## config.mk

```make
export PLATFORM = asap7
export DESIGN_NAME = multicycle_ctrl
export DESIGN_NICKNAME = d
export VERILOG_FILES = /design/src/rtl/multicycle_ctrl.sv
export SDC_FILE = /design/constraint.sdc
export NUM_CORES = 1
export LEC_CHECK = 0
export ABC_AREA = 1
export BUFFER_PORTS_ARGS = -buffer_cell BUFx4_ASAP7_75t_R
export CAP_MARGIN = 20
export CORE_UTILIZATION = 55
export CORNER = BC
export DETAILED_ROUTE_END_ITERATION = 8
export GPL_TIMING_DRIVEN = 0
export HOLD_SLACK_MARGIN = 2.0
export PLACE_DENSITY = 0.79
export SLEW_MARGIN = 30
export SYNTH_ARGS = -nofsm -noshare
export SYNTH_HDL_FRONTEND = slang
export SYNTH_SLANG_ARGS = --single-unit
```

## constraint.sdc

```tcl
# times in ps, capacitances in fF
create_clock -name CLK -period 325 [get_ports CLK]
set_clock_uncertainty 10 [all_clocks]
set_input_delay 32.5 -clock CLK [delete_from_list [all_inputs] [get_ports CLK]]
set_output_delay 32.5 -clock CLK [all_outputs]
set_load 5 [all_outputs]
```

## src/rtl/multicycle_ctrl.sv

```systemverilog
// -----------------------------------------------------------------------------
// multicycle_ctrl
//
// Control sequencer for a multi-cycle RV32 core. Each instruction is walked
// through FETCH -> DECODE -> EXEC -> (MEM) -> (WB) over several clocks, and
// every datapath strobe is driven from here. The block handshakes with the
// instruction and data memories, counts retired instructions, and halts on
// ECALL/EBREAK (SYSTEM class) or an unknown opcode.
//
// Ports
//   CLK           clock, all state updates on the rising edge
//   RST           synchronous active-high reset
//   opcode        inst[6:0] from the instruction register (sampled in DECODE)
//   branch_taken  ALU compare result, used in EXEC for branches
//   imem_ready    instruction word valid this cycle
//   dmem_ready    data access complete this cycle
//   imem_req      fetch request, held until imem_ready
//   ir_we         instruction register load strobe
//   pc_we         PC update strobe (one per retired instruction)
//   pc_sel        next PC: 0 = PC+4, 1 = PC+imm, 2 = rs1+imm
//   alu_src       ALU operand B: 0 = rs2, 1 = imm
//   rf_we         register-file write strobe
//   wb_sel        writeback source: 0 = ALU, 1 = load data, 2 = PC+4
//   dmem_req      data access request, held until dmem_ready
//   dmem_we       1 = store, qualifies dmem_req
//   state         current state encoding, for debug
//   instret       retired-instruction count, wraps modulo 2^INSTRET_W
//   halted        core stopped
//   illegal       the halt was caused by an unknown opcode
// -----------------------------------------------------------------------------
module multicycle_ctrl #(
  parameter int INSTRET_W = 32
) (
  input  logic                 CLK,
  input  logic                 RST,
  input  logic [6:0]           opcode,
  input  logic                 branch_taken,
  input  logic                 imem_ready,
  input  logic                 dmem_ready,
  output logic                 imem_req,
  output logic                 ir_we,
  output logic                 pc_we,
  output logic [1:0]           pc_sel,
  output logic                 alu_src,
  output logic                 rf_we,
  output logic [1:0]           wb_sel,
  output logic                 dmem_req,
  output logic                 dmem_we,
  output logic [2:0]           state,
  output logic [INSTRET_W-1:0] instret,
  output logic                 halted,
  output logic                 illegal
);

  // ---------------------------------------------------------------------------
  // Types and constants
  // ---------------------------------------------------------------------------
  typedef enum logic [2:0] {
    S_FETCH  = 3'd0,
    S_DECODE = 3'd1,
    S_EXEC   = 3'd2,
    S_MEM    = 3'd3,
    S_WB     = 3'd4,
    S_HALT   = 3'd5
  } state_e;

  typedef enum logic [3:0] {
    C_LOAD,
    C_STORE,
    C_OP,
    C_OPIMM,
    C_LUI,
    C_AUIPC,
    C_JAL,
    C_JALR,
    C_BRANCH,
    C_SYSTEM,
    C_ILLEGAL
  } cls_e;

  localparam logic [6:0] OPC_LOAD   = 7'b0000011;
  localparam logic [6:0] OPC_STORE  = 7'b0100011;
  localparam logic [6:0] OPC_OP     = 7'b0110011;
  localparam logic [6:0] OPC_OPIMM  = 7'b0010011;
  localparam logic [6:0] OPC_LUI    = 7'b0110111;
  localparam logic [6:0] OPC_AUIPC  = 7'b0010111;
  localparam logic [6:0] OPC_JAL    = 7'b1101111;
  localparam logic [6:0] OPC_JALR   = 7'b1100111;
  localparam logic [6:0] OPC_BRANCH = 7'b1100011;
  localparam logic [6:0] OPC_SYSTEM = 7'b1110011;

  localparam logic [1:0] PC_PLUS4  = 2'd0;
  localparam logic [1:0] PC_REL    = 2'd1;
  localparam logic [1:0] PC_RS1    = 2'd2;

  localparam logic [1:0] WB_ALU    = 2'd0;
  localparam logic [1:0] WB_LOAD   = 2'd1;
  localparam logic [1:0] WB_LINK   = 2'd2;

  // ---------------------------------------------------------------------------
  // Helpers
  // ---------------------------------------------------------------------------
  function automatic cls_e decode_class(input logic [6:0] op);
    cls_e c;
    case (op)
      OPC_LOAD:   c = C_LOAD;
      OPC_STORE:  c = C_STORE;
      OPC_OP:     c = C_OP;
      OPC_OPIMM:  c = C_OPIMM;
      OPC_LUI:    c = C_LUI;
      OPC_AUIPC:  c = C_AUIPC;
      OPC_JAL:    c = C_JAL;
      OPC_JALR:   c = C_JALR;
      OPC_BRANCH: c = C_BRANCH;
      OPC_SYSTEM: c = C_SYSTEM;
      default:    c = C_ILLEGAL;
    endcase
    return c;
  endfunction

  // Classes whose second ALU operand is the immediate.
  function automatic logic uses_imm(input cls_e c);
    return (c == C_LOAD)  || (c == C_STORE) || (c == C_OPIMM) ||
           (c == C_LUI)   || (c == C_AUIPC) || (c == C_JALR);
  endfunction

  // ---------------------------------------------------------------------------
  // State
  // ---------------------------------------------------------------------------
  state_e                 state_q, state_d;
  cls_e                   cls_q, cls_d;
  logic                   illegal_q, illegal_d;
  logic [INSTRET_W-1:0]   instret_q;
  logic                   retire;

  // NOTE: sequential state uses non-blocking assignments so every register
  // samples the pre-edge values; the combinational block below uses blocking.
  always_ff @(posedge CLK) begin
    if (RST) begin
      state_q   <= S_FETCH;
      cls_q     <= C_OP;
      illegal_q <= 1'b0;
      instret_q <= '0;
    end else begin
      state_q   <= state_d;
      cls_q     <= cls_d;
      illegal_q <= illegal_d;
      if (retire) begin
        instret_q <= instret_q + INSTRET_W'(1);
      end
    end
  end

  // ---------------------------------------------------------------------------
  // Next state and strobes
  // ---------------------------------------------------------------------------
  // NOTE: every signal written here gets a default first, so no path through
  // the case statement can leave one unassigned and infer a latch.
  always_comb begin
    state_d   = state_q;
    cls_d     = cls_q;
    illegal_d = illegal_q;
    retire    = 1'b0;
    imem_req  = 1'b0;
    ir_we     = 1'b0;
    pc_we     = 1'b0;
    pc_sel    = PC_PLUS4;
    alu_src   = 1'b0;
    rf_we     = 1'b0;
    wb_sel    = WB_ALU;
    dmem_req  = 1'b0;
    dmem_we   = 1'b0;

    case (state_q)
      S_FETCH: begin
        imem_req = 1'b1;
        if (imem_ready) begin
          ir_we   = 1'b1;
          state_d = S_DECODE;
        end
      end

      S_DECODE: begin
        // The class is captured only here; later states steer off cls_q.
        cls_d = decode_class(opcode);
        case (cls_d)
          C_SYSTEM:  state_d = S_HALT;
          C_ILLEGAL: begin
            state_d   = S_HALT;
            illegal_d = 1'b1;
          end
          default:   state_d = S_EXEC;
        endcase
      end

      S_EXEC: begin
        alu_src = uses_imm(cls_q);
        if (cls_q == C_BRANCH) begin
          // Branches retire straight out of EXEC.
          pc_we   = 1'b1;
          pc_sel  = branch_taken ? PC_REL : PC_PLUS4;
          retire  = 1'b1;
          state_d = S_FETCH;
        end else if ((cls_q == C_LOAD) || (cls_q == C_STORE)) begin
          state_d = S_MEM;
        end else begin
          state_d = S_WB;
        end
      end

      S_MEM: begin
        dmem_req = 1'b1;
        dmem_we  = (cls_q == C_STORE);
        alu_src  = 1'b1;
        if (dmem_ready) begin
          if (cls_q == C_STORE) begin
            // Stores have nothing to write back and retire on the ready cycle.
            pc_we   = 1'b1;
            pc_sel  = PC_PLUS4;
            retire  = 1'b1;
            state_d = S_FETCH;
          end else begin
            state_d = S_WB;
          end
        end
      end

      S_WB: begin
        rf_we = 1'b1;
        pc_we = 1'b1;
        case (cls_q)
          C_LOAD:  wb_sel = WB_LOAD;
          C_JAL,
          C_JALR:  wb_sel = WB_LINK;
          default: wb_sel = WB_ALU;
        endcase
        case (cls_q)
          C_JAL:   pc_sel = PC_REL;
          C_JALR:  pc_sel = PC_RS1;
          default: pc_sel = PC_PLUS4;
        endcase
        retire  = 1'b1;
        state_d = S_FETCH;
      end

      S_HALT: begin
        state_d = S_HALT;
      end

      default: begin
        // Unused encodings are treated as a corrupted sequencer.
        state_d   = S_HALT;
        illegal_d = 1'b1;
      end
    endcase

    // Reset silences every strobe in the same cycle, dropping any request
    // that was in flight.
    if (RST) begin
      retire   = 1'b0;
      imem_req = 1'b0;
      ir_we    = 1'b0;
      pc_we    = 1'b0;
      pc_sel   = PC_PLUS4;
      alu_src  = 1'b0;
      rf_we    = 1'b0;
      wb_sel   = WB_ALU;
      dmem_req = 1'b0;
      dmem_we  = 1'b0;
    end
  end

  // ---------------------------------------------------------------------------
  // Status outputs
  // ---------------------------------------------------------------------------
  assign state   = state_q;
  assign instret = instret_q;
  assign halted  = (state_q == S_HALT);
  assign illegal = illegal_q;

endmodule

```

==> metrics.csv, run 1 <==
metric,value,unit
status,"complete, no violations",
drc,0,
cts-buffers-inserted,5,
synth_xor_area_share,1.13,%
gr-total-overflow,0,
power_density,12000,nW/um^2
clkPwrFrac,18.3,%
power_frac_comb,43.9,%
hp-class,in2reg,
synthesis.instances,381,
dieArea,116,um^2
synthAdderAreaFrac,0,%
crit_chain,"AND2x2, NAND2x2, OAI21x1, OAI21x1, INVx4, BUFx12f, BUFx4",
p_seq_share,37.8,%
wl_per_cell,1.62,um
cts_hold_buf,0,
layout_commonest_cell,INVx1,
area_delta_synth_final,20.3,%
maxCapViolCount,0,
wl,828,um
dp_slack,60.5,ps
synth_comb_area_leader,simple AND/OR/NAND/NOR gates,
clk_pin_slew,26,ps
antenna_left,0,
seqCellArea,11.7,um^2
vias,3207,
p_total,616,uW
grt_max_degree,13,
clock_sinks,40,
swShare,40.2,%
design_area,51.1,um^2
insertion_delay,41,ps
r2r-end,instret[15]$_SDFFE_PP0P_,
rsz0062_at_grt,no,
r2r-start,state[0]$_SDFFE_PP0P_,
path_common_cell,OAI21x1,
synth_nets,393,
via_per_inst,6.26,
fin_util,67.6,%
cts_tree,done,
fillerInstances,460,
min_path_cells,4,
cts-root-buf,BUFx2,
setup_viol,0,
htreeDepth,2,
syn_area,42.5,um^2
start_util,56.2,%
rows,32,
die_h,10.8,um
crit_path_end_kind,output pin,
pin_count,60,
fmax,3200,MHz
dieWidth,10.8,um
layout_common_cells,"INVx1 (70), BUFx4 (59), NOR2x1 (57), NAND2x1 (50), DFFHQNx1 (40)",
p_switching,247,uW
detail_route.first_pass.iterations,3,
place_area,50.4,um^2
finalCritPeriodShare,96.0,%
ys_seq_area_share,27.5,%
ys_seq_elements,40,
slew_viol_final,0,
period_minus_slack,312,ps
critPathLaunchType,register,
yosys_warnings,1,
setup_ws,12.9,ps
nets,459,
grt_pass1_wl,1360,um
vdd_ir_drop_max,3360,uV
drive_above_1_share,27.7,%
synth_compound_area_share,17.9,%
grt_pass1_vias,3189,
regToRegSetupSlack,70,ps
final_hold_viol_count,0,
worst_slew_pin_slew,94.1,ps
synth.distinct_cells,31,
syn_avg_cell_area,0.112,um^2
insertedDiodeCount,0,
power.leakage,0.0317,uW
synth-simple-area-share,43.7,%
r2r_cells,7,
postCtsSetupRepairBufs,0,
crit_type,reg2out,
globalplace.congestion,0.544,
worstPathMaxFanout,10,
port_buffers,59,
max-clock-path-buffers,2,
grt_use_total,9.18,%
holdPathEnd,state[1]$_SDFFE_PP0P_,
hold_start,imem_ready,
critPathMaxStageDelay,55,ps
crit_slowest_cell,DFFHQNx1,
cp.arrival,270,ps
maxSlewHeadroom,70.6,%
dp_hpwl,677,um
crit_required,283,ps
setup-tns-final,0,ps
postCtsResizedCells,0,
multi_input_area,26.7,um^2
drtIter0Drc,37,
design.core.area,75.6,um^2
internal_power,368,uW
-- per-layer routing --
| metal | up-vias | wire length [um] | track usage (%) |
|---|---|---|---|
| M5 | 0 | 32 | 2.67 |
| M3 | 159 | 413 | 19.2 |
| M6 | 0 | 0 | 0 |
| M7 | - | 0 | 0 |
| M1 | 1332 | - | - |
| M2 | 1674 | 312 | 19.5 |
| M4 | 42 | 71 | 3.24 |
-- worst max-delay path by stage --
| stage | from | slack [ps] | end | depth (start not counted) |
|---|---|---|---|---|
| 2_1_floorplan | state[1]$_SDFFE_PP0P_ | 85 | instret[15]$_SDFFE_PP0P_ | 7 |
| 3_3_place_gp | state[0]$_SDFFE_PP0P_ | 61 | pc_we | 7 |
| 3_5_place_dp | state[0]$_SDFFE_PP0P_ | 61 | pc_we | 7 |
| 4_1_cts | state[0]$_SDFFE_PP0P_ | 14 | pc_we | 7 |
| 5_1_grt | cls_q[1]$_SDFFE_PP1P_ | 4 | pc_we | 8 |
| 6_report | state[0]$_SDFFE_PP0P_ | 13 | pc_we | 7 |
-- power groups by stage --
stage	clock, uW	sequential (uW)	combinational (uW)
4_1_cts	114	233	270
2_1_floorplan	0	238	217
3_5_place_dp	0	240	269
5_1_grt	119	234	280
3_3_place_gp	0	240	268
6_report	113	233	270
-- synth_stat cells (all sizes together) --
cell,instances,area [um^2]
OR2,2,0.175
XOR2,3,0.481
INV,73,3.32
BUF,8,0.846
OA21,10,1.02
OR4,3,0.306
OA211,4,0.467
NAND3,10,1.87
NOR2,62,5.72
AND2,16,1.40
AO32,1,0.117
DFFHQN,40,11.7
OAI21,16,1.87
OR3,3,0.262
AOI221,1,0.204
AO21,13,1.15
AND4,4,0.408
NOR3,7,1.12
AOI21,24,2.80
NAND2,53,4.81
AND3,27,2.36
AND5,1,0.117
-- flip-flops by register name, indices dropped and copies added (netlist names) --
name	flops
illegal	1
state	3
cls_q	4
instret	32
-- metrics by stage --
| step | instances | hold WS, ps |
|---|---|---|
| CTS | 512 | 15.8 |
| finish | 512 | 16.8 |
| floorplan | 381 | 31.5 |
| global route | 512 | 15.5 |
| global placement | 504 | 33.8 |
| detailed placement | 504 | 33.4 |
-- area by class of cell --
type | count | area share (%)
Buffer | 8 | 1.65
Sequential cell | 40 | 22.8
Clock buffer | 7 | 1.31
Tap cell | 64 | 3.65
Timing Repair Buffer | 59 | 11.8
Clock inverter | 1 | 0.143
Inverter | 73 | 6.50
Multi-Input combinational cell | 260 | 52.1
-- critical path, delay by kind of cell, from the launching register on --
family / cells / cell delay (ps)
buf+inv: 3 / 65
flops: 1 / 55
simple gates: 2 / 42
compound gates: 2 / 63
-- cells by family (layout without fill, tap and decap cells) --
group | after synthesis | count (layout)
DFF | 40 | 40
AOI/OAI and AO/OA | 69 | 69
xor gates and xnor gates | 3 | 3
buffers and inverters | 81 | 148
and+or+nand+nor | 188 | 188
Note: power is estimated with default switching activity, not from simulation.
==> run 2, diff against run 1 <==
CORE_MARGIN = 1.5   (was not set)
CTS_BUF_LIST = BUFx8_ASAP7_75t_R BUFx16f_ASAP7_75t_R   (was not set)
PLACE_DENSITY = not set   (was 0.79)
PLACE_DENSITY_LB_ADDON = 0.12   (was not set)
==> metrics.csv, run 2 (synthesis results as in run 1) <==
metric,value,unit
cts-buffers-inserted,5,
drive_above_1_share,27.3,%
wl_per_cell,1.68,um
p_total,640,uW
grt_pass1_wl,1410,um
pin_count,60,
dieArea,139,um^2
layout_common_cells,"INVx1 (71), BUFx4 (59), NOR2x1 (57), NAND2x1 (50), DFFHQNx1 (40)",
postCtsSetupRepairBufs,0,
setup-tns-final,0,ps
hp-class,in2reg,
place_area,50.4,um^2
maxCapViolCount,0,
holdWs,21.3,ps
power.leakage,0.0320,uW
start_util,56.2,%
detail_route.first_pass.iterations,4,
fin_util,67.9,%
crit_path_end_kind,output pin,
rows,32,
drc,0,
seqCellArea,11.7,um^2
r2r-end,instret[9]$_SDFFE_PP0P_,
cts_tree,done,
finalCritPeriodShare,93.9,%
globalplace.congestion,0.546,
port_buffers,59,
rsz0062_at_grt,no,
grt_pass1_vias,3177,
via_per_inst,6.14,
max-clock-path-buffers,2,
drtIter0Drc,34,
dp_hpwl,714,um
fmax,3280,MHz
worstPathMaxFanout,10,
cts-root-buf,BUFx8,
layout_commonest_cell,INVx1,
design_area,51.4,um^2
area_delta_synth_final,20.9,%
wl,858,um
slew_viol_final,0,
design.core.area,75.6,um^2
crit_type,reg2out,
antenna_left,0,
die_h,11.8,um
cp.arrival,263,ps
min_path_cells,4,
worst_slew_pin_slew,93.9,ps
setup_viol,0,
insertion_delay,36,ps
critPathLaunchType,register,
power_density,12500,nW/um^2
clock_sinks,40,
regToRegSetupSlack,71,ps
fillerInstances,441,
hold_start,imem_ready,
postCtsResizedCells,0,
final_hold_viol_count,0,
status,"complete, no violations",
vias,3138,
nets,459,
largest_reg_flops,32,
period_minus_slack,305,ps
insertedDiodeCount,0,
holdPathEnd,state[1]$_SDFFE_PP0P_,
htreeDepth,2,
multi_input_area,26.7,um^2
crit_required,283,ps
vdd_ir_drop_max,3920,uV
maxSlewHeadroom,70.7,%
grt_max_degree,12,
cts_hold_buf,0,
gr-total-overflow,0,
grt_use_total,7.79,%
r2r-start,state[1]$_SDFFE_PP0P_,
r2r_cells,9,
dieWidth,11.8,um
clk_pin_slew,12,ps
run 2: worst max-delay path, stage by stage, from the launching register on:
cell	delay, ps
DFFHQNx1	53
AND2x2	28
NAND2x2	13
OAI21x1	15
OAI21x1	48
INVx4	20
BUFx12f	20
BUFx4	24
run 2: per-layer routing:
metal	vias to the layer above	wire length, um	global-route usage [%]
M4	34	74	3.01
M1	1331	-	-
M6	0	0	0
M5	0	29	1.97
M7	-	0	0
M3	151	427	16.5
M2	1622	326	16.3
run 2: worst max path at each step:
stage	end	slack, ps	start	cells past startpoint
finish	pc_we	20	state[1]$_SDFFE_PP0P_	7
floorplan	instret[15]$_SDFFE_PP0P_	85	state[1]$_SDFFE_PP0P_	7
global placement	pc_we	60	state[1]$_SDFFE_PP0P_	7
detailed placement	pc_we	61	state[1]$_SDFFE_PP0P_	7
CTS	pc_we	21	state[1]$_SDFFE_PP0P_	7
global route	pc_we	13	state[1]$_SDFFE_PP0P_	7
run 2: metrics by stage:
step	setup slack, ps	cells
after global routing	12.9	511
final	19.9	511
after detailed placement	61.1	504
after CTS	21.5	511
after global placement	60.2	504
after floorplan	84.9	381
run 2: report_power, final:
group	leakage, uW	switching [uW]	internal [uW]
registers	0.00655	20.4	215
clock network	0.000810	64.3	71.5
logic	0.0246	161	108
run 2: area by class of cell:
type                       count  share of cell area (%)
clock buffer                   5                    1.70
buffer                         8                    1.65
multi-input combinational    260                    51.9
sequential                    40                    22.7
clock inverter                 2                   0.199
inverter                      73                    6.47
tap                           64                    3.63
timing repair buffer          59                    11.7
